This design was run with modified .lib files in place of the original ASAP7 PDK's. Gate delays, capacitances and power were changed (see the excerpt below), so these are not the results of the original ASAP7. The PDK's .lef, .gds and wire RC files are unchanged.

File: src/rtl/fft_pkg.sv
// Package: fft_pkg
// Shared constants and the stage-sequencer FSM state type for the
// 32-point radix-2 SDF FFT pipeline.
package fft_pkg;

  localparam int unsigned N     = 32;
  localparam int unsigned IDX_W = $clog2(N);
  localparam int unsigned TW_W  = 8;

  // +1.0 in signed (2,6) format
  localparam logic [TW_W-1:0] W_ONE_R = 8'h40;
  localparam logic [TW_W-1:0] W_ONE_I = 8'h00;

  typedef enum logic [1:0] {
    IDLE  = 2'b00,
    FILL  = 2'b01,
    RUN   = 2'b10,
    FLUSH = 2'b11
  } sdf_state_t;

endpackage

File: src/rtl/fft_twiddle_rom32.sv
// Module: fft_twiddle_rom32
// Combinational table of W_32^k = (cos, -sin)(2*pi*k/32) * 64, k = 0..15,
// rounded to nearest with ties away from zero. Registered by the caller.
module fft_twiddle_rom32 #(
  parameter int unsigned TW_W = 8
) (
  input  logic [3:0]      k_i,
  output logic [TW_W-1:0] wn_r_o,
  output logic [TW_W-1:0] wn_i_o
);

  localparam int COS_T [16] = '{ 64,  63,  59,  53,  45,  36,  24,  12,
                                  0, -12, -24, -36, -45, -53, -59, -63};
  localparam int MSIN_T [16] = '{  0, -12, -24, -36, -45, -53, -59, -63,
                                 -64, -63, -59, -53, -45, -36, -24, -12};

  assign wn_r_o = TW_W'(COS_T[k_i]);
  assign wn_i_o = TW_W'(MSIN_T[k_i]);

endmodule

File: src/rtl/fft_sdf_stage_ctrl.sv
// Module: fft_sdf_stage_ctrl
// Sequencer for one R2SDF stage of the 32-point FFT: tracks each sample's
// index in its frame and issues registered data, SR enable, butterfly/fill
// mode, output valid, twiddle and a misplaced-last error pulse.
// Optional macro FFT_CTRL_FRAME_CNT_EN adds a saturating frame counter port.
module fft_sdf_stage_ctrl
  import fft_pkg::*;
#(
  parameter int unsigned DELAY  = 8,
  parameter int unsigned TW_W   = fft_pkg::TW_W,
  parameter int unsigned DATA_W = 8
) (
  input  logic              clk,
  input  logic              rst,
  input  logic              valid_i,
  input  logic              last_i,
  input  logic [DATA_W-1:0] data_in_r,
  input  logic [DATA_W-1:0] data_in_i,
  output logic [DATA_W-1:0] data_out_r,
  output logic [DATA_W-1:0] data_out_i,
  output logic              sr_en,
  output logic              bf_mode,
  output logic              valid_o,
  output logic [TW_W-1:0]   WN_r,
  output logic [TW_W-1:0]   WN_i,
  output logic              err_o
`ifdef FFT_CTRL_FRAME_CNT_EN
  ,
  output logic [15:0]       frame_cnt_o
`endif
);

  localparam int unsigned      LOG2D     = $clog2(DELAY);
  localparam int unsigned      K_SHIFT   = 4 - LOG2D;
  localparam logic [3:0]       Q_MASK    = 4'(DELAY - 1);
  localparam logic [IDX_W-1:0] IDX_LAST  = IDX_W'(N - 1);
  localparam logic [IDX_W-1:0] IDX_DLAST = IDX_W'(DELAY - 1);

  sdf_state_t        state_q, state_d;
  logic [IDX_W-1:0]  idx_q, idx_d;
  logic [DATA_W-1:0] dr_q, dr_d, di_q, di_d;
  logic              sr_en_q, sr_en_d;
  logic              bf_q, bf_d;
  logic              vld_q, vld_d;
  logic              err_q, err_d;
  logic [TW_W-1:0]   wr_q, wr_d, wi_q, wi_d;
  logic [3:0]        k;
  logic [TW_W-1:0]   rom_r, rom_i;

  // k = (idx mod D) * (16/D); D is a power of two so this is mask-and-shift
  assign k = (idx_q[3:0] & Q_MASK) << K_SHIFT;

  fft_twiddle_rom32 #(.TW_W(TW_W)) u_rom (
    .k_i    (k),
    .wn_r_o (rom_r),
    .wn_i_o (rom_i)
  );

  // Next state and next output values; idle/stall cycles hold data, bf and idx
  always_comb begin
    state_d = state_q;
    idx_d   = idx_q;
    dr_d    = dr_q;
    di_d    = di_q;
    sr_en_d = 1'b0;
    bf_d    = bf_q;
    vld_d   = 1'b0;
    err_d   = 1'b0;
    wr_d    = '0;
    wi_d    = '0;
    if (state_q == FLUSH) begin
      // Self-generated drain cycles: zero data, fill mode, twiddles follow idx
      sr_en_d = 1'b1;
      vld_d   = 1'b1;
      bf_d    = 1'b0;
      dr_d    = '0;
      di_d    = '0;
      wr_d    = rom_r;
      wi_d    = rom_i;
      if (idx_q == IDX_DLAST) begin
        idx_d   = '0;
        state_d = IDLE;
      end else begin
        idx_d = idx_q + IDX_W'(1);
      end
    end else if (valid_i) begin
      sr_en_d = 1'b1;
      dr_d    = data_in_r;
      di_d    = data_in_i;
      bf_d    = idx_q[LOG2D];
      vld_d   = (state_q == RUN);
      idx_d   = idx_q + IDX_W'(1);
      err_d   = last_i && !((state_q == RUN) && (idx_q == IDX_LAST));
      if (bf_d) begin
        wr_d = TW_W'(W_ONE_R);
        wi_d = TW_W'(W_ONE_I);
      end else if (vld_d) begin
        wr_d = rom_r;
        wi_d = rom_i;
      end
      case (state_q)
        IDLE, FILL: state_d = (idx_q == IDX_DLAST) ? RUN : FILL;
        RUN:        if (last_i && (idx_q == IDX_LAST)) state_d = FLUSH;
        default:    ;
      endcase
    end
  end

  // State and output registers, asynchronous active-low reset
  always_ff @(posedge clk or negedge rst) begin
    if (!rst) begin
      state_q <= IDLE;
      idx_q   <= '0;
      dr_q    <= '0;
      di_q    <= '0;
      sr_en_q <= 1'b0;
      bf_q    <= 1'b0;
      vld_q   <= 1'b0;
      err_q   <= 1'b0;
      wr_q    <= '0;
      wi_q    <= '0;
    end else begin
      state_q <= state_d;
      idx_q   <= idx_d;
      dr_q    <= dr_d;
      di_q    <= di_d;
      sr_en_q <= sr_en_d;
      bf_q    <= bf_d;
      vld_q   <= vld_d;
      err_q   <= err_d;
      wr_q    <= wr_d;
      wi_q    <= wi_d;
    end
  end

  assign data_out_r = dr_q;
  assign data_out_i = di_q;
  assign sr_en      = sr_en_q;
  assign bf_mode    = bf_q;
  assign valid_o    = vld_q;
  assign WN_r       = wr_q;
  assign WN_i       = wi_q;
  assign err_o      = err_q;

`ifdef FFT_CTRL_FRAME_CNT_EN
  logic [15:0] fcnt_q, fcnt_d;

  // Count issued valid outputs carrying idx 31, saturating
  always_comb begin
    fcnt_d = fcnt_q;
    if (vld_d && (idx_q == IDX_LAST) && (fcnt_q != '1)) fcnt_d = fcnt_q + 16'd1;
  end

  // Frame counter register; persists across IDLE
  always_ff @(posedge clk or negedge rst) begin
    if (!rst) fcnt_q <= '0;
    else      fcnt_q <= fcnt_d;
  end

  assign frame_cnt_o = fcnt_q;
`endif

endmodule

File: config.mk
export PLATFORM = asap7
export DESIGN_NAME = fft_sdf_stage_ctrl
export DESIGN_NICKNAME = d
export VERILOG_FILES = /design/src/rtl/fft_pkg.sv /design/src/rtl/fft_twiddle_rom32.sv /design/src/rtl/fft_sdf_stage_ctrl.sv
export SDC_FILE = /design/constraint.sdc
export NUM_CORES = 1
export LEC_CHECK = 0
export ABC_CLOCK_PERIOD_IN_PS = 380
export BUFFER_PORTS_ARGS = -buffer_cell BUFx2_ASAP7_75t_R
export CAP_MARGIN = 0
export CORE_ASPECT_RATIO = 2
export CORE_UTILIZATION = 52
export CORNER = TC
export CTS_CLUSTER_DIAMETER = 15
export CTS_CLUSTER_SIZE = 20
export DETAILED_ROUTE_END_ITERATION = 8
export PLACE_DENSITY = 0.86
export RECOVER_POWER = 25
export SLEW_MARGIN = 20
export SYNTH_ARGS = -nofsm -noshare
export SYNTH_HDL_FRONTEND = slang
export SYNTH_SLANG_ARGS = --single-unit
export TC_NLDM_LIB_FILES = /design/modified/asap7sc7p5t_AO_RVT_TT_nldm_211120.lib /design/modified/asap7sc7p5t_INVBUF_RVT_TT_nldm_220122.lib /design/modified/asap7sc7p5t_OA_RVT_TT_nldm_211120.lib /design/modified/asap7sc7p5t_SIMPLE_RVT_TT_nldm_211120.lib /design/modified/asap7sc7p5t_SEQ_RVT_TT_nldm_220123.lib
File: constraint.sdc
# times in ps, capacitances in fF
create_clock -name clk -period 380 [get_ports clk]
set_input_delay 114 -clock clk [delete_from_list [all_inputs] [get_ports clk]]
set_output_delay 114 -clock clk [all_outputs]
set_load 0.5 [all_outputs]
File: asap7_excerpts/config.mk
# Some lines of asap7/config.mk
# The design's config.mk overrides what is set with ?=.
export DONT_USE_CELLS          = *x1p*_ASAP7* *xp*_ASAP7*
export DONT_USE_CELLS          += SDF* ICG*
export MIN_ROUTING_LAYER       ?= M2
export MIN_CLK_ROUTING_LAYER   ?= M4
export MAX_ROUTING_LAYER       ?= M7
File: asap7_excerpts/tech.lef
# Some lines of asap7/lef/asap7_tech_1x_201209.lef
LAYER M1
  TYPE ROUTING ;
  DIRECTION VERTICAL ;
  PITCH 0.036 ;
  WIDTH 0.018 ;
END M1
LAYER M2
  TYPE ROUTING ;
  DIRECTION HORIZONTAL ;
  WIDTH 0.018 ;
  PITCH 0.045 0.036 ;
END M2
LAYER M3
  TYPE ROUTING ;
  DIRECTION VERTICAL ;
  PITCH 0.036 ;
  WIDTH 0.018 ;
END M3
LAYER M4
  TYPE ROUTING ;
  DIRECTION HORIZONTAL ;
  PITCH 0.048 ;
  WIDTH 0.024 ;
END M4
LAYER M5
  TYPE ROUTING ;
  DIRECTION VERTICAL ;
  PITCH 0.048 ;
  WIDTH 0.024 ;
END M5
LAYER M6
  TYPE ROUTING ;
  DIRECTION HORIZONTAL ;
  PITCH 0.064 ;
  WIDTH 0.032 ;
END M6
LAYER M7
  TYPE ROUTING ;
  DIRECTION VERTICAL ;
  PITCH 0.064 ;
  WIDTH 0.032 ;
  TYPE ROUTING ;
  DIRECTION VERTICAL ;
END M7
# Some lines of asap7/lef/asap7sc7p5t_28_R_1x_220121a.lef
SITE asap7sc7p5t
  CLASS CORE ;
  SIZE 0.054 BY 0.270 ;
END asap7sc7p5t
File: asap7_excerpts/setRC.tcl
# Some lines of asap7/setRC.tcl
# Resistance in kohm and capacitance in fF, per um of wire. Final timing uses extracted values instead.
set_layer_rc -layer M2 -resistance 4.62311E-02 -capacitance 1.84542E-01
set_layer_rc -layer M3 -resistance 3.63251E-02 -capacitance 1.53955E-01
set_layer_rc -layer M4 -resistance 2.03083E-02 -capacitance 1.89434E-01
set_layer_rc -layer M5 -resistance 1.93005E-02 -capacitance 1.71593E-01
set_layer_rc -layer M6 -resistance 1.18619E-02 -capacitance 1.76146E-01
set_layer_rc -layer M7 -resistance 1.25311E-02 -capacitance 1.47030E-01
set_wire_rc -signal -resistance 3.23151E-02 -capacitance 1.73323E-01
set_wire_rc -clock -resistance 5.13971E-02 -capacitance 1.44549E-01
File: asap7_excerpts/modified/cells.lib
/* modified .lib: these are not the original PDK's values */
/* An excerpt, not the whole library; the values are the modified ones that the flow read. It holds,
   for a selection of cell families, the type with the most total area after synthesis (run 1). Some
   cells of the worst setup path after layout (run 1) are included. Some of that path's arcs have
   their delay table, with only the index points near the path's slews and loads. The other tables
   are samples, cut to their first index points. All files have the units and conditions of the
   first. Everything else is left out. */
/* /design/modified/asap7sc7p5t_AO_RVT_TT_nldm_211120.lib (modified) */
library (asap7sc7p5t_AO_RVT_TT_nldm_211120) {
  delay_model : table_lookup;
  capacitive_load_unit (1,ff);
  leakage_power_unit : "1pW";
  time_unit : "1ps";
  voltage_unit : "1V";
  nom_voltage : 0.7;
  lu_table_template (delay_template_7x7_x1) {
    variable_1 : input_net_transition;
    variable_2 : total_output_net_capacitance;
  }
  power_lut_template (power_template_7x7_x1) {
    variable_1 : input_transition_time;
    variable_2 : total_output_net_capacitance;
  }
  cell (AO22x1_ASAP7_75t_R) {
    area : 0.13122;
    leakage_power () {
      value : 190.834;
    }
    pin (Y) {
      direction : output;
      function : "(A1 * A2) + (B1 * B2)";
      max_capacitance : 46.08;
      timing () {
        related_pin : "A1";
        timing_sense : positive_unate;
        timing_type : combinational;
        cell_rise (delay_template_7x7_x1) {
          index_1 ("5, 10");
          index_2 ("0.72, 1.44");
          values ( \
            "22.5414, 26.3908", \
            "23.8113, 27.6578" \
          );
        }
      }
      internal_power () {
        related_pin : "B2";
        when : "(!A1 * !A2 * B1)";
        rise_power (power_template_7x7_x1) {
          index_1 ("5, 10, 20");
          index_2 ("0.72, 1.44");
          values ( \
            "0.108936, 0.113401", \
            "0.105966, 0.109975", \
            "0.100946, 0.103584" \
          );
        }
      }
    }
    pin (A1) {
      direction : input;
      capacitance : 0.49647;
    }
    pin (A2) {
      direction : input;
      capacitance : 0.543406;
    }
    pin (B1) {
      direction : input;
      capacitance : 0.52792;
    }
    pin (B2) {
      direction : input;
      capacitance : 0.563178;
    }
  }
}
/* /design/modified/asap7sc7p5t_INVBUF_RVT_TT_nldm_220122.lib (modified) */
library (asap7sc7p5t_INVBUF_RVT_TT_nldm_211120) {
  lu_table_template (delay_template_7x7_x1) {
    variable_1 : input_net_transition;
    variable_2 : total_output_net_capacitance;
  }
  power_lut_template (power_template_7x7_x1) {
    variable_1 : input_transition_time;
    variable_2 : total_output_net_capacitance;
  }
  cell (BUFx2_ASAP7_75t_R) {
    area : 0.0729;
    leakage_power () {
      value : 227.831;
    }
    pin (Y) {
      direction : output;
      function : "A";
      max_capacitance : 92.16;
      timing () {
        related_pin : "A";
        timing_sense : positive_unate;
        timing_type : combinational;
        cell_rise (delay_template_7x7_x1) {
          index_1 ("20, 40, 80");
          index_2 ("1.44, 2.88");
          values ( \
            "26.4272, 30.3628", \
            "32.8786, 36.9376", \
            "41.6208, 45.8007" \
          );
        }
      }
    }
    pin (A) {
      direction : input;
      capacitance : 0.603735;
    }
  }
  cell (INVx1_ASAP7_75t_R) {
    area : 0.04374;
    leakage_power () {
      value : 66.5064;
    }
    pin (Y) {
      direction : output;
      function : "!A";
      max_capacitance : 46.08;
      timing () {
        related_pin : "A";
        timing_sense : negative_unate;
        timing_type : combinational;
        cell_rise (delay_template_7x7_x1) {
          index_1 ("20, 40, 80");
          index_2 ("0.72, 1.44, 2.88, 5.76");
          values ( \
            "14.9552, 19.6965, 27.3023, 41.8702", \
            "20.24, 26.7012, 36.4246, 51.5509", \
            "27.1981, 36.2791, 49.9755, 70.0723" \
          );
        }
      }
      internal_power () {
        related_pin : "A";
        rise_power (power_template_7x7_x1) {
          index_1 ("5, 10, 20");
          index_2 ("0.72, 1.44");
          values ( \
            "0.156833, 0.160937", \
            "0.149946, 0.153817", \
            "0.147531, 0.149978" \
          );
        }
      }
    }
    pin (A) {
      direction : input;
      capacitance : 0.588932;
    }
  }
}
/* /design/modified/asap7sc7p5t_OA_RVT_TT_nldm_211120.lib (modified) */
library (asap7sc7p5t_OA_RVT_TT_nldm_211120) {
  lu_table_template (delay_template_7x7_x1) {
    variable_1 : input_net_transition;
    variable_2 : total_output_net_capacitance;
  }
  cell (OA21x2_ASAP7_75t_R) {
    area : 0.10206;
    leakage_power () {
      value : 213.386;
    }
    pin (Y) {
      direction : output;
      function : "(A1 * B) + (A2 * B)";
      max_capacitance : 92.16;
      timing () {
        related_pin : "A1";
        timing_sense : positive_unate;
        timing_type : combinational;
        cell_rise (delay_template_7x7_x1) {
          index_1 ("5, 10, 20");
          index_2 ("1.44, 2.88, 5.76");
          values ( \
            "22.7177, 26.6897, 33.5838", \
            "24.3557, 28.3251, 35.2106", \
            "27.921, 31.8301, 38.7277" \
          );
        }
      }
    }
    pin (A1) {
      direction : input;
      capacitance : 0.626793;
    }
    pin (A2) {
      direction : input;
      capacitance : 0.660927;
    }
    pin (B) {
      direction : input;
      capacitance : 0.647099;
    }
  }
}
/* /design/modified/asap7sc7p5t_SIMPLE_RVT_TT_nldm_211120.lib (modified) */
library (asap7sc7p5t_SIMPLE_RVT_TT_nldm_211120) {
  lu_table_template (delay_template_7x7_x1) {
    variable_1 : input_net_transition;
    variable_2 : total_output_net_capacitance;
  }
  cell (AND3x1_ASAP7_75t_R) {
    area : 0.08748;
    leakage_power () {
      value : 188.421;
    }
    pin (Y) {
      direction : output;
      function : "(A * B * C)";
      max_capacitance : 46.08;
      timing () {
        related_pin : "A";
        timing_sense : positive_unate;
        timing_type : combinational;
        cell_rise (delay_template_7x7_x1) {
          index_1 ("5, 10, 20");
          index_2 ("0.72, 1.44");
          values ( \
            "28.4742, 33.3913", \
            "30.1587, 35.1373", \
            "33.8846, 38.7201" \
          );
        }
      }
    }
    pin (A) {
      direction : input;
      capacitance : 0.695911;
    }
    pin (B) {
      direction : input;
      capacitance : 0.652558;
    }
    pin (C) {
      direction : input;
      capacitance : 0.651702;
    }
  }
  cell (NAND2x1_ASAP7_75t_R) {
    area : 0.08748;
    leakage_power () {
      value : 145.064;
    }
    pin (Y) {
      direction : output;
      function : "(!A) + (!B)";
      max_capacitance : 46.08;
      timing () {
        related_pin : "A";
        timing_sense : negative_unate;
        timing_type : combinational;
        cell_rise (delay_template_7x7_x1) {
          index_1 ("5, 10, 20");
          index_2 ("0.72, 1.44, 2.88");
          values ( \
            "10.9997, 14.1418, 20.2702", \
            "12.818, 16.0632, 22.1712", \
            "16.6957, 19.8798, 26.0634" \
          );
        }
      }
    }
    pin (A) {
      direction : input;
      capacitance : 0.980281;
    }
    pin (B) {
      direction : input;
      capacitance : 0.980428;
    }
  }
  cell (NOR2x1_ASAP7_75t_R) {
    area : 0.08748;
    leakage_power () {
      value : 119.812;
    }
    pin (Y) {
      direction : output;
      function : "(!A * !B)";
      max_capacitance : 46.08;
      timing () {
        related_pin : "A";
        timing_sense : negative_unate;
        timing_type : combinational;
        cell_rise (delay_template_7x7_x1) {
          index_1 ("5, 10");
          index_2 ("0.72, 1.44, 2.88");
          values ( \
            "10.0658, 13.1087, 19.1032", \
            "11.6966, 14.7635, 20.7891" \
          );
        }
      }
    }
    pin (A) {
      direction : input;
      capacitance : 1.29175;
    }
    pin (B) {
      direction : input;
      capacitance : 1.31216;
    }
  }
  cell (OR3x1_ASAP7_75t_R) {
    area : 0.08748;
    leakage_power () {
      value : 196.585;
    }
    pin (Y) {
      direction : output;
      function : "(A) + (B) + (C)";
      max_capacitance : 46.08;
      timing () {
        related_pin : "A";
        timing_sense : positive_unate;
        timing_type : combinational;
        cell_rise (delay_template_7x7_x1) {
          index_1 ("5, 10, 20");
          index_2 ("0.72, 1.44");
          values ( \
            "12.5064, 15.3831", \
            "14.0816, 16.9528", \
            "16.7841, 19.6623" \
          );
        }
      }
    }
    pin (A) {
      direction : input;
      capacitance : 0.532358;
    }
    pin (B) {
      direction : input;
      capacitance : 0.497756;
    }
    pin (C) {
      direction : input;
      capacitance : 0.498013;
    }
  }
  cell (TIEHIx1_ASAP7_75t_R) {
    area : 0.04374;
    leakage_power () {
      value : 1.43801;
    }
    pin (H) {
      direction : output;
      function : "1";
    }
  }
  cell (XNOR2x2_ASAP7_75t_R) {
    area : 0.16038;
    leakage_power () {
      value : 548.766;
    }
    pin (Y) {
      direction : output;
      function : "(A * B) + (!A * !B)";
      max_capacitance : 92.16;
      timing () {
        related_pin : "A";
        timing_sense : positive_unate;
        timing_type : combinational;
        when : "B";
        cell_rise (delay_template_7x7_x1) {
          index_1 ("5, 10, 20");
          index_2 ("1.44, 2.88, 5.76");
          values ( \
            "28.6004, 33.4272, 41.7162", \
            "30.1084, 34.9345, 43.2252", \
            "33.0446, 37.8547, 46.1146" \
          );
        }
      }
    }
    pin (A) {
      direction : input;
      capacitance : 0.943475;
    }
    pin (B) {
      direction : input;
      capacitance : 0.912138;
    }
  }
}
/* /design/modified/asap7sc7p5t_SEQ_RVT_TT_nldm_220123.lib (modified) */
library (asap7sc7p5t_SEQ_RVT_TT_nldm_220123) {
  lu_table_template (delay_template_7x7) {
    variable_1 : input_net_transition;
    variable_2 : total_output_net_capacitance;
  }
  power_lut_template (passive_power_template_7x1) {
    variable_1 : input_transition_time;
  }
  cell (DFFASRHQNx1_ASAP7_75t_R) {
    area : 0.37908;
    leakage_power () {
      value : 588.652;
    }
    pin (QN) {
      direction : output;
      function : "IQN";
      max_capacitance : 46.08;
      timing () {
        related_pin : "CLK";
        timing_sense : non_unate;
        timing_type : rising_edge;
        cell_fall (delay_template_7x7) {
          index_1 ("40, 80");
          index_2 ("0.72, 1.44");
          values ( \
            "73.7605, 80.5918", \
            "83.3533, 90.2071" \
          );
        }
      }
    }
    pin (CLK) {
      direction : input;
      capacitance : 0.509189;
      internal_power () {
        when : "(!D * !RESETN * !SETN * !QN)";
        rise_power (passive_power_template_7x1) {
          index_1 ("5, 10, 20");
          values ( \
            "0.328427, 0.324853, 0.31885" \
          );
        }
      }
    }
    pin (D) {
      direction : input;
      capacitance : 0.617847;
    }
    pin (RESETN) {
      direction : input;
      capacitance : 0.813769;
    }
    pin (SETN) {
      direction : input;
      capacitance : 1.1874;
    }
    ff (IQN,IQNN) {
      clear : "!SETN";
      clocked_on : "CLK";
      next_state : "!D";
      preset : "!RESETN";
    }
  }
}
Results with the modified .lib:
=== Cells and area after synthesis (run 1), for the excerpt's cell types ===
{| class="wikitable"
|+ Instances and area
! cell !! count !! area (um2)
|-
| DFFASRHQNx1 || 40 || 15.163
|-
| AO22x1 || 17 || 2.231
|-
| INVx1 || 43 || 1.881
|-
| AND3x1 || 9 || 0.787
|-
| OA21x2 || 7 || 0.714
|-
| NOR2x1 || 6 || 0.525
|-
| XNOR2x2 || 3 || 0.481
|-
| BUFx2 || 6 || 0.437
|-
| OR3x1 || 4 || 0.350
|-
| NAND2x1 || 2 || 0.175
|-
| TIEHIx1 || 1 || 0.044
|-
| types not in the excerpt (13) || 24 || 2.595
|-
| all cells || 162 || 25.384
|}

=== Slew, load and delay along the final worst setup path (run 1) ===
With extracted wires. A load is pins plus wire; the timer also models wire resistance, so a delay can differ from the table's value at that load.

* Kind: reg2out
* Launch clock arrival: 66.5 ps

{| class="wikitable"
|+ Arcs
! cell !! timing arc !! transitions !! wire delay to the input (ps) !! input transition (ps) !! load (fF) !! arc delay (ps)
|-
| DFFASRHQNx1 || CLK -> QN || rise -> fall || 0.0 || 46.3 || 0.92 || 77.1
|-
| INVx1 || A -> Y || fall -> rise || 0.1 || 26.5 || 1.47 || 22.1
|-
| BUFx2 || A -> Y || rise -> rise || 0.1 || 25.6 || 0.70 || 26.2
|}

* Data arrival time: 192.2 ps
* Data required time: 266.0 ps
* Slack: 73.8 ps

Results with the modified .lib:
==> results of run 1 <==
==> stage by stage <==
stage	setup WS [ps]	util	hold WS [ps]	power (uW)	instance area, um^2
3_3_place_gp	62.8	0.684	82.1	500	32.7
6_report	73.8	0.696	60.4	559	33.2
3_5_place_dp	58.9	0.684	82.4	504	32.7
2_1_floorplan	108	-	80.3	443	27.1
4_1_cts	72.6	0.696	59.6	561	33.2
5_1_grt	63.6	0.696	57.4	578	33.2
==> flip-flops by register name, indices dropped and copies added, names as in the netlist <==
register	flops
WN_r	8
valid_o	1
sr_en	1
data_out_i	8
err_o	1
state_q	2
idx_q	5
WN_i	5
bf_mode	1
data_out_r	8
==> per-layer routing <==
| metal | share of wire | up-vias |
|---|---|---|
| M7 | 0 | - |
| M6 | 0 | 2 |
| M5 | 0.11 | 2 |
| M4 | 0.087 | 42 |
| M3 | 0.53 | 92 |
| M2 | 0.26 | 841 |
| M1 | - | 658 |
==> final cells by class <==
cell class | instances | area, um^2 | area share
tie cells | 40 | 1.75 | 0.0526
multi-input cells | 69 | 7.51 | 0.226
clock buffers | 5 | 0.365 | 0.0110
well taps | 72 | 2.10 | 0.0632
clock inverters | 3 | 0.204 | 0.00614
flip-flops and latches | 40 | 15.2 | 0.456
inverters | 43 | 1.88 | 0.0566
repair buffers | 58 | 4.27 | 0.129
==> how the worst max path moves through the flow <==
stage,startpoint,to,slack [ps],depth (start not counted)
3_3_place_gp,valid_i,err_o$_DFF_PN0_,63,4
2_1_floorplan,idx_q[0]$_DFFE_PN0P_,state_q[0]$_DFFE_PN0P_,108,5
3_5_place_dp,valid_i,err_o$_DFF_PN0_,59,4
5_1_grt,data_out_i[0]$_DFFE_PN0P_,data_out_i[0],64,2
4_1_cts,data_out_i[0]$_DFFE_PN0P_,data_out_i[0],73,2
6_report,data_out_r[6]$_DFFE_PN0P_,data_out_r[6],74,2
==> logic make-up (layout without fill, tap and decap cells) <==
kind of cell,Yosys count,count (layout)
XOR/XNOR,4,4
flip-flops,40,40
AO/OA/AOI/OAI,33,33
buffers and inverters,52,109
other,1,40
AND/OR/NAND/NOR,32,32
==> placed cells by master (no fill, tap or decap), drive strengths merged <==
| cell | synthesis | layout |
|---|---|---|
| AOI211 | 1 | 1 |
| OAI21 | 2 | 2 |
| NOR2 | 6 | 6 |
| NAND2 | 2 | 2 |
| OA211 | 3 | 3 |
| AO32 | 1 | 1 |
| AO22 | 17 | 17 |
| OR3 | 5 | 5 |
| AND3 | 9 | 9 |
| BUF | 9 | 63 |
| INV | 43 | 46 |
| OR2 | 1 | 1 |
| AND2 | 7 | 7 |
| TIEHI | 1 | 40 |
| XOR2 | 1 | 1 |
| OA21 | 7 | 7 |
| OR5 | 2 | 2 |
| XNOR2 | 3 | 3 |
| AO21 | 2 | 2 |
| DFFASRHQN | 40 | 40 |
==> power groups by stage <==
| stage | sequential [uW] | combinational, uW | clock [uW] |
|---|---|---|---|
| 3_3_place_gp | 247 | 253 | 0 |
| 2_1_floorplan | 242 | 201 | 0 |
| 3_5_place_dp | 248 | 256 | 0 |
| 5_1_grt | 245 | 268 | 65.6 |
| 4_1_cts | 242 | 256 | 62.4 |
| 6_report | 242 | 255 | 61.9 |
==> worst max-delay path: cells and delay by family, from the launching register on <==
kind / cells / cell delay, ps
flops: 1 / 77
buf+inv: 2 / 48
==> metrics.yaml, run 1 <==
power_and_ir_drop:
  p_seq_frac: 0.433
  p_leak_uw: 0.0340
  power_frac_comb: 0.456
  p_sw_frac: 0.322
  power.internal_uw: 379
  power.density_nw_per_um2: 16800
  peakVddDrop_v: 0.00665
  pwr-share-clk: 0.111
  p_switching_uw: 180
clock_tree:
  cts-resized-gates: 0
  postCtsHoldBufs: 0
  numCtsBuffers: 5
  insertion_delay_ps: 67
  clock-sinks: 40
  cts_setup_buffers: 0
  clkTransAtPathRegs_ps: 46
  cts.path.max_buffers: 2
  htreeDepth: 2
  tritoncts: "built"
  cts-root-buf: "BUFx2"
timing:
  slew_headroom: 0.311
  finalSetupTns_ps: 0
  finalSetupViolCount: 0
  rsz0062_at_grt: "no"
  fin_crit_sh: 0.806
  worst_pin_slew_ps: 221
  hold_viol: 0
  slew_viol_final: 0
  fin_worst_skew_ps: 7.34
  period_minus_slack_ps: 306
  fmax_mhz: 3270
worst_setup_path:
  critical_path_class: "flop to output pin"
  path_cells: "INVx1, BUFx2"
  cpPeakStageDelay_ps: 77
  rrSetupSlack_ps: 89
  slowest_stage: "DFFASRHQNx1"
  critPathLaunchType: "flop"
  cp.required_ps: 266
  endpoint_kind: "output pin"
  crit_arrival_ps: 192
  ff2ff_path_depth: 4
  crit_fanout: 2
  r2r_start: "idx_q[2]$_DFFE_PN0P_"
  worstReg2RegEnd: "state_q[0]$_DFFE_PN0P_"
drt:
  drtAntennaViolNets: 0
  drt_iter0_markers: 39
  viasPerCell: 4.96
  m4_length_um: 36
  first_pass_iters: 2
  drt_wl_total_um: 416
  dr_wl_m3_um: 221
  drt-m2-wl_um: 110
  drc: 0
  route.detailed.wl_per_inst_um: 1.26
  vias: 1637
flow_run:
  max-cap-violations: 0
die:
  core_region_area_um2: 47.8
  dieArea_um2: 82.4
  ios: 56
  num_rows: 36
  start_util: 0.531
  die_w_um: 6.94
  die_y_um: 11.9
layout:
  drive_gt1_frac: 0.341
  finalNetCount: 277
  areaGrowthSynthToFinish_pct: 31.0
  antennaDiodeCount: 0
  fin_cells: 330
  fillerInstances: 278
placed_design:
  dp_hpwl_um: 334
  dp.cells: 322
  io_buffers: 55
  gp_congestion: 0.500
synth:
  yosys-top-cells-count: "43 x INVx1, 40 x DFFASRHQNx1, 17 x AO22x1, 9 x AND3x1"
  synth_seq_cells: 40
  synth_comb_area_leader: "compound AO/OA/AOI/OAI gates"
  synth_fa_ha_area_frac: 0
  synth_compound_area_frac: 0.157
  ys.flop_type: "DFFASRHQNx1"
  ys_top_cells_by_area: "DFFASRHQNx1 60%, AO22x1 8.8%, INVx1 7.4%"
  syn_inst: 162
  synth-seq-area-share: 0.597
  ys.warnings.count: 1
  syn_area_per_cell_um2: 0.157
  synth_top_area_frac: 0.597
  synth_xor_area_frac: 0.0253
  yosys.area.top_type: "DFFASRHQNx1"
  async_flop_share: 1.00
  yosys.area_share.simple: 0.113
  netlist_area_um2: 25.4
  synth_cell_types: 24
  yosysMostFrequentCell: "INVx1"
min_path:
  hold_depth: 2
  hp-class: "input port to flop"
  worstHoldEndpoint: "data_out_i[5]$_DFFE_PN0P_"
  min-delay-start: "data_in_i[5]"
grt:
  grt_util_m3: 0.143
  grt_pass1_wl_um: 684
  grt_use_total: 0.0638
  grt_pass1_vias: 1611
  overflow: 0
  top_usage_layer: "M3"
  grt_max_degree: 41
  grtUsagem4: 0.0238
  grt_use_m2: 0.107
outcome:
  status: "finished, final reports clean"
Power figures use the tool's default switching activity.
==> run 2: changes to the inputs <==
--- a/config.mk
+++ b/config.mk
@@ -5,16 +5,16 @@
 export SDC_FILE = /design/constraint.sdc
 export NUM_CORES = 1
 export LEC_CHECK = 0
-export ABC_CLOCK_PERIOD_IN_PS = 380
+export ABC_CLOCK_PERIOD_IN_PS = 245
 export BUFFER_PORTS_ARGS = -buffer_cell BUFx2_ASAP7_75t_R
 export CAP_MARGIN = 0
 export CORE_ASPECT_RATIO = 2
-export CORE_UTILIZATION = 52
+export CORE_UTILIZATION = 47
 export CORNER = TC
 export CTS_CLUSTER_DIAMETER = 15
 export CTS_CLUSTER_SIZE = 20
 export DETAILED_ROUTE_END_ITERATION = 8
-export PLACE_DENSITY = 0.86
+export PLACE_DENSITY = 0.83
 export RECOVER_POWER = 25
 export SLEW_MARGIN = 20
 export SYNTH_ARGS = -nofsm -noshare
==> constraint.sdc (replaced) <==
# times in ps, capacitances in fF
create_clock -name clk -period 245 [get_ports clk]
set_input_delay 73.5 -clock clk [delete_from_list [all_inputs] [get_ports clk]]
set_output_delay 73.5 -clock clk [all_outputs]
set_load 0.5 [all_outputs]
Results with the modified .lib:
==> metrics.yaml, run 2 (synthesis results as in run 1) <==
outcome:
  status: "complete, but fails checks"
  violations: "setup timing"
power_and_ir_drop:
  peakVddDrop_v: 0.0120  # +81%
  power_frac_comb: 0.537  # +0.081
  power.internal_uw: 744  # +96%
  p_leak_uw: 0.0462  # +36%
  p_sw_frac: 0.310  # -0.0115
  pwr-share-clk: 0.123  # +0.012
  power_uw: 1080  # +93%
  p_seq_frac: 0.341  # -0.092
  p_switching_uw: 335  # +86%
  power.density_nw_per_um2: 28500  # +70%
worst_setup_path:
  critical_path_class: "flop to output pin"
  cpPeakStageDelay_ps: 82  # +5 ps
  r2r_start: "idx_q[1]$_DFFE_PN0P_"
  endpoint_kind: "output pin"
  critPathLaunchType: "flop"
  crit_arrival_ps: 191  # about the same
  slowest_stage: "DFFASRHQNx1"
  rrSetupSlack_ps: -16  # -105 ps
  cp.required_ps: 172  # -95 ps
  path_cells: "INVx2, BUFx3"
  ff2ff_path_depth: 4  # unchanged
  worstReg2RegEnd: "state_q[0]$_DFFE_PN0P_"
  crit_fanout: 2  # unchanged
drt:
  route.detailed.wl_per_inst_um: 1.34  # +6.6%
  drt_iter0_markers: 26  # -33%
  vias: 1844  # +13%
  m4_length_um: 47  # +31%
  dr_wl_m3_um: 259  # +17%
  drtAntennaViolNets: 0  # unchanged
  drc: 0  # unchanged
  first_pass_iters: 2  # unchanged
  drt-m2-wl_um: 151  # +37%
  viasPerCell: 5.08  # +2.4%
  drt_wl_total_um: 488  # +17%
clock_tree:
  insertion_delay_ps: 70  # +3 ps
  clock-sinks: 40  # unchanged
  clkTransAtPathRegs_ps: 50  # +4 ps
  cts-root-buf: "BUFx2"
  htreeDepth: 2  # unchanged
  cts.path.max_buffers: 2  # unchanged
  tritoncts: "built"
  numCtsBuffers: 5  # unchanged
die:
  ios: 56  # unchanged
  dieArea_um2: 89.2  # +8.2%
  core_region_area_um2: 52.6  # +10%
  start_util: 0.482  # -0.0492
  die_w_um: 7.20  # +3.7%
  die_y_um: 12.4  # +4.3%
  num_rows: 38  # +5.6%
layout:
  antennaDiodeCount: 0  # unchanged
  drive_gt1_frac: 0.530  # +0.189
  final_util: 0.719  # +0.0226
  areaGrowthSynthToFinish_pct: 49.0
  mostFrequentLayoutCells: "58 x BUFx3, 40 x DFFASRHQNx1, 40 x TIEHIx1"
  layout_commonest_cell: "BUFx3"
  finalNetCount: 306  # +10%
  design_area_um2: 37.8  # +14%
timing:
  slew_viol_final: 0  # unchanged
  worst_pin_slew_ps: 175  # -45.4 ps
  fin_crit_sh: 1.08
  fmax_mhz: 3770
  period_minus_slack_ps: 265
  finalSetupViolCount: 44  # +44
  fin_worst_skew_ps: 7.97  # +0.624 ps
  slew_headroom: 0.453  # +0.142
  rsz0062_at_grt: "yes"
  fin_ws_ps: -19.9  # -93.7 ps
  holdWs_ps: 10.2  # -50.2 ps
  hold_viol: 0  # unchanged
placed_design:
  gp_congestion: 0.537  # +7.4%
  placed_cell_area_um2: 34.3  # +5.1%
  io_buffers: 55  # unchanged
  preCtsSetupSlack_ps: -14.7  # -73.6 ps
  dp_hpwl_um: 355  # +6.2%
flow_run:
  max-cap-violations: 0  # unchanged
grt:
  grt_max_degree: 33  # -20%
  grt_pass1_vias: 1836  # +14%
  grt_use_total: 0.0676  # +0.00385
  overflow: 0  # unchanged
  grt_pass1_wl_um: 764  # +12%
min_path:
  hp-class: "input port to asynchronous set/reset pin"
run 2: cell types whose count changed in the layout (fill, tap and decap cells not counted), sizes merged:
cell | previous run | this run
BUF | 63 | 91
NOR2 | 6 | 8
INV | 46 | 45
run 2: area by class of cell:
| type | instances | area [um^2] |
|---|---|---|
| Tap cell | 76 | 2.22 |
| Timing Repair Buffer | 85 | 7.45 |
| Multi-Input combinational cell | 71 | 8.12 |
| Tie cell | 40 | 1.75 |
| Inverter | 43 | 2.27 |
| Clock buffer | 6 | 0.685 |
| Sequential cell | 40 | 15.2 |
| Fill cell | 270 | 14.8 |
| Clock inverter | 2 | 0.160 |
run 2: power groups by stage:
stage | Combinational, uW | Sequential (uW) | Clock, uW
2_1_floorplan | 322 | 375 | 0
3_5_place_dp | 468 | 369 | 0
3_3_place_gp | 461 | 368 | 0
5_1_grt | 603 | 372 | 139
4_1_cts | 537 | 367 | 134
6_report | 579 | 368 | 132
run 2: critical path, delay by kind of cell, from the launching register on:
family	cells	cell delay (ps)
buf+inv	2	40
flops	1	82
run 2: routing by layer:
metal | part of all wire | up-vias | global-route usage
M7 | 0 | - | 0
M1 | - | 718 | -
M4 | 0.096 | 33 | 0.0281
M2 | 0.31 | 986 | 0.120
M6 | 0 | 0 | 0
M5 | 0.059 | 0 | 0.0296
M3 | 0.53 | 107 | 0.151
run 2: worst max-delay path by stage:
stage,startpoint,to,slack [ps],cells after the start
2_1_floorplan,idx_q[0]$_DFFE_PN0P_,state_q[0]$_DFFE_PN0P_,-26,5
3_3_place_gp,state_q[1]$_DFFE_PN0P_,idx_q[4]$_DFFE_PN0P_,-11,4
3_5_place_dp,state_q[0]$_DFFE_PN0P_,idx_q[4]$_DFFE_PN0P_,-15,4
4_1_cts,data_out_r[1]$_DFFE_PN0P_,data_out_r[1],-23,2
5_1_grt,data_out_i[1]$_DFFE_PN0P_,data_out_i[1],-30,2
6_report,data_out_r[1]$_DFFE_PN0P_,data_out_r[1],-20,2
run 2: through the flow:
step	TNS (ps)	std cells
after floorplan	-239	201
after global placement	-23.2	342
after detailed placement	-54.1	342
after CTS	-604	359
after global routing	-1004	363
final	-564	363
run 2: what timing repair did:
| action | 4_1_cts | 5_1_grt |
|---|---|---|
| hold endpoints to repair | 8 | 0 |
| cloned | 1 | 1 |
| pin swaps | 8 | 11 |
| resized for setup | 58 | 19 |
| setup buffers | 7 | 3 |
| hold buffers | 1 | 0 |
| setup endpoints to repair | 67 | 62 |
==> run 3: changes to the inputs <==
--- a/config.mk
+++ b/config.mk
@@ -5,11 +5,12 @@
 export SDC_FILE = /design/constraint.sdc
 export NUM_CORES = 1
 export LEC_CHECK = 0
+export ABC_AREA = 1
 export ABC_CLOCK_PERIOD_IN_PS = 245
 export BUFFER_PORTS_ARGS = -buffer_cell BUFx2_ASAP7_75t_R
 export CAP_MARGIN = 0
 export CORE_ASPECT_RATIO = 2
-export CORE_UTILIZATION = 47
+export CORE_UTILIZATION = 48
 export CORNER = TC
 export CTS_CLUSTER_DIAMETER = 15
 export CTS_CLUSTER_SIZE = 20
Results with the modified .lib:
==> metrics.yaml, run 3 <==
outcome:
  status: "complete, but fails checks"
  violations: "setup timing"
clock_tree:
  tritoncts: "built"
  cts.path.max_buffers: 2  # unchanged
  clkTransAtPathRegs_ps: 49  # about the same
  postCtsHoldBufs: 0  # -1
  clock-sinks: 40  # unchanged
  cts-root-buf: "BUFx2"
  insertion_delay_ps: 71  # about the same
  numCtsBuffers: 5  # unchanged
  htreeDepth: 2  # unchanged
synth:
  netlist_area_um2: 27.3  # +7.4%
  synth_cell_types: 22  # -8.3%
  ys.flop_type: "DFFASRHQNx1"
  synth_compound_area_frac: 0.170  # +0.0127
  syn_area_per_cell_um2: 0.148  # -5.4%
  synth_fa_ha_area_frac: 0  # unchanged
  yosys.area.top_type: "DFFASRHQNx1"
  synth_comb_area_leader: "compound AO/OA/AOI/OAI gates"
  async_flop_share: 1.00  # unchanged
  ys.warnings.count: 1  # unchanged
  synth_seq_cells: 40  # unchanged
  synth-seq-area-share: 0.556  # -0.0412
  syn_inst: 184  # +14%
  synth_top_area_frac: 0.556  # -0.0412
  synth_xor_area_frac: 0.0176  # -0.00763
  ys_top_cells_by_area: "DFFASRHQNx1 56%, AO22x1 9.1%, INVx1 8.0%"
  yosys-top-cells-count: "50 x INVx1, 40 x DFFASRHQNx1, 19 x AO22x1, 12 x NOR2x1, 11 x NAND2x1"
  yosysMostFrequentCell: "INVx1"
  yosys.area_share.simple: 0.136  # +0.0227
timing:
  finalSetupViolCount: 69  # +57%
  hold_viol: 0  # unchanged
  slew_headroom: 0.305  # -0.148
  fin_crit_sh: 1.11  # +0.0294
  fin_ws_ps: -27.1  # -7.20 ps
  worst_pin_slew_ps: 222  # +47.3 ps
  period_minus_slack_ps: 272  # +7.20 ps
  fmax_mhz: 3680  # -2.6%
  fin_worst_skew_ps: 8.52  # +0.550 ps
  holdWs_ps: 14.2  # +4.05 ps
  finalSetupTns_ps: -939  # -374 ps
  rsz0062_at_grt: "yes"
  slew_viol_final: 0  # unchanged
power_and_ir_drop:
  p_seq_frac: 0.320  # -0.021
  p_switching_uw: 398  # +19%
  power.internal_uw: 771  # +3.5%
  peakVddDrop_v: 0.0133  # +11%
  p_leak_uw: 0.0505  # +9.2%
  power_uw: 1170  # +8.3%
  power.density_nw_per_um2: 28300  # -0.73%
  pwr-share-clk: 0.121  # -0.002
  power_frac_comb: 0.559  # +0.022
  p_sw_frac: 0.341  # +0.0306
die:
  start_util: 0.489  # +0.00700
  ios: 56  # unchanged
  core_region_area_um2: 55.7  # +5.9%
  dieArea_um2: 92.8  # +4.0%
  num_rows: 39  # +2.6%
  die_y_um: 12.7  # +2.1%
  die_w_um: 7.33  # +1.8%
placed_design:
  preCtsSetupSlack_ps: -18.7  # -4.01 ps
  gp_congestion: 0.513  # -4.4%
  dp_hpwl_um: 393  # +11%
  dp.cells: 367  # +7.3%
  io_buffers: 55  # unchanged
layout:
  layout_commonest_cell: "BUFx3"
  finalNetCount: 342  # +12%
  mostFrequentLayoutCells: "74 x BUFx3, 40 x DFFASRHQNx1, 40 x TIEHIx1"
  fillerInstances: 271  # +0.37%
  areaGrowthSynthToFinish_pct: 51.4
  antennaDiodeCount: 0  # unchanged
  drive_gt1_frac: 0.511  # -0.0188
  fin_cells: 401  # +10%
drt:
  vias: 2011  # +9.1%
  viasPerCell: 5.01  # -1.3%
  dr_wl_m3_um: 348  # +34%
  first_pass_iters: 4  # +2
  drt-m2-wl_um: 153  # +1.3%
  route.detailed.wl_per_inst_um: 1.46  # +8.7%
  drtAntennaViolNets: 0  # unchanged
  m4_length_um: 42  # -11%
  drt_iter0_markers: 21  # -19%
  drt_wl_total_um: 586  # +20%
  drc: 0  # unchanged
worst_setup_path:
  critical_path_class: "flop to output pin"
  critPathLaunchType: "flop"
  cp.required_ps: 172  # about the same
  rrSetupSlack_ps: -24  # -7 ps
  crit_fanout: 2  # unchanged
  r2r_start: "state_q[1]$_DFFE_PN0P_"
  crit_arrival_ps: 199  # +7 ps
  ff2ff_path_depth: 5  # +1
  worstReg2RegEnd: "WN_i[5]$_DFF_PN0_"
  endpoint_kind: "output pin"
  endpoint: "data_out_r[3]"
  startpoint: "data_out_r[3]$_DFFE_PN0P_"
grt:
  grt_pass1_wl_um: 882  # +15%
  overflow: 0  # unchanged
  grt_use_total: 0.0758  # +0.00816
  grt_max_degree: 41  # +24%
  grt_pass1_vias: 1988  # +8.3%
min_path:
  hp-class: "input port to flop"
flow_run:
  max-cap-violations: 0  # unchanged
-- run 3: cell types whose count changed after synthesis, sizes merged, moves of 6 or more --
cell / before / now
AO21: 2 / 8
INV: 43 / 53
AND3: 9 / 0
OA21: 7 / 1
NAND2: 2 / 11
NOR2: 6 / 14
-- run 3: cell type report --
cell class	count	area, um^2	area share
sequential	40	15.2	0.367
multi-input combinational	80	9.35	0.226
timing repair buffer	102	9.10	0.220
inverter	53	2.74	0.0664
tap	78	2.27	0.0551
tie	40	1.75	0.0424
clock buffer	7	0.860	0.0208
clock inverter	1	0.0437	0.00106
-- run 3: through the flow --
| stage | area, um^2 | util |
|---|---|---|
| floorplan | 29.1 | - |
| global placement | 36.5 | 0.655 |
| detailed placement | 36.5 | 0.655 |
| CTS | 40.0 | 0.718 |
| global route | 41.3 | 0.741 |
| finish | 41.3 | 0.741 |
-- run 3: per-layer routing --
metal,part of all wire,vias up,track usage
M1,-,794,-
M2,0.26,1062,0.128
M5,0.070,6,0.0462
M6,0.0017,0,0
M7,0,-,0
M4,0.072,47,0.0182
M3,0.59,102,0.172
-- run 3: worst min path at each step --
stage / from / end / depth (start not counted)
2_1_floorplan: rst / WN_i[0]$_DFF_PN0_ / 0
3_3_place_gp: data_out_r[2]$_DFFE_PN0P_ / data_out_r[2]$_DFFE_PN0P_ / 2
3_5_place_dp: data_out_i[7]$_DFFE_PN0P_ / data_out_i[7]$_DFFE_PN0P_ / 2
4_1_cts: data_in_i[0] / data_out_i[0]$_DFFE_PN0P_ / 2
5_1_grt: data_in_i[0] / data_out_i[0]$_DFFE_PN0P_ / 2
6_report: data_in_i[3] / data_out_i[3]$_DFFE_PN0P_ / 2
-- run 3: power by group through the flow --
stage	Sequential, uW	Combinational, uW	Clock [uW]
2_1_floorplan	370	354	0
3_3_place_gp	380	501	0
3_5_place_dp	381	507	0
4_1_cts	377	603	141
5_1_grt	378	680	149
6_report	374	653	142
-- run 3: kinds of logic (layout without fill, tap and decap cells) --
kind of cell / Yosys count / in the layout
buffers and inverters: 64 / 163
xor gates and xnor gates: 3 / 3
other: 1 / 40
DFF: 40 / 40
and+or+nand+nor: 37 / 38
AOI/OAI and AO/OA: 39 / 39
-- run 3: critical path, stage by stage, from the launching register on --
cell and delay (ps):
DFFASRHQNx1 84, INVx2 20, BUFx3 24
-- run 3: timing repair --
action                     4_1_cts  5_1_grt
gates cloned                     2        1
gates resized for setup         82       10
setup buffers                   11       14
hold endpoints to repair         0        0
pin swaps                        8        8
setup endpoints to repair       74       75
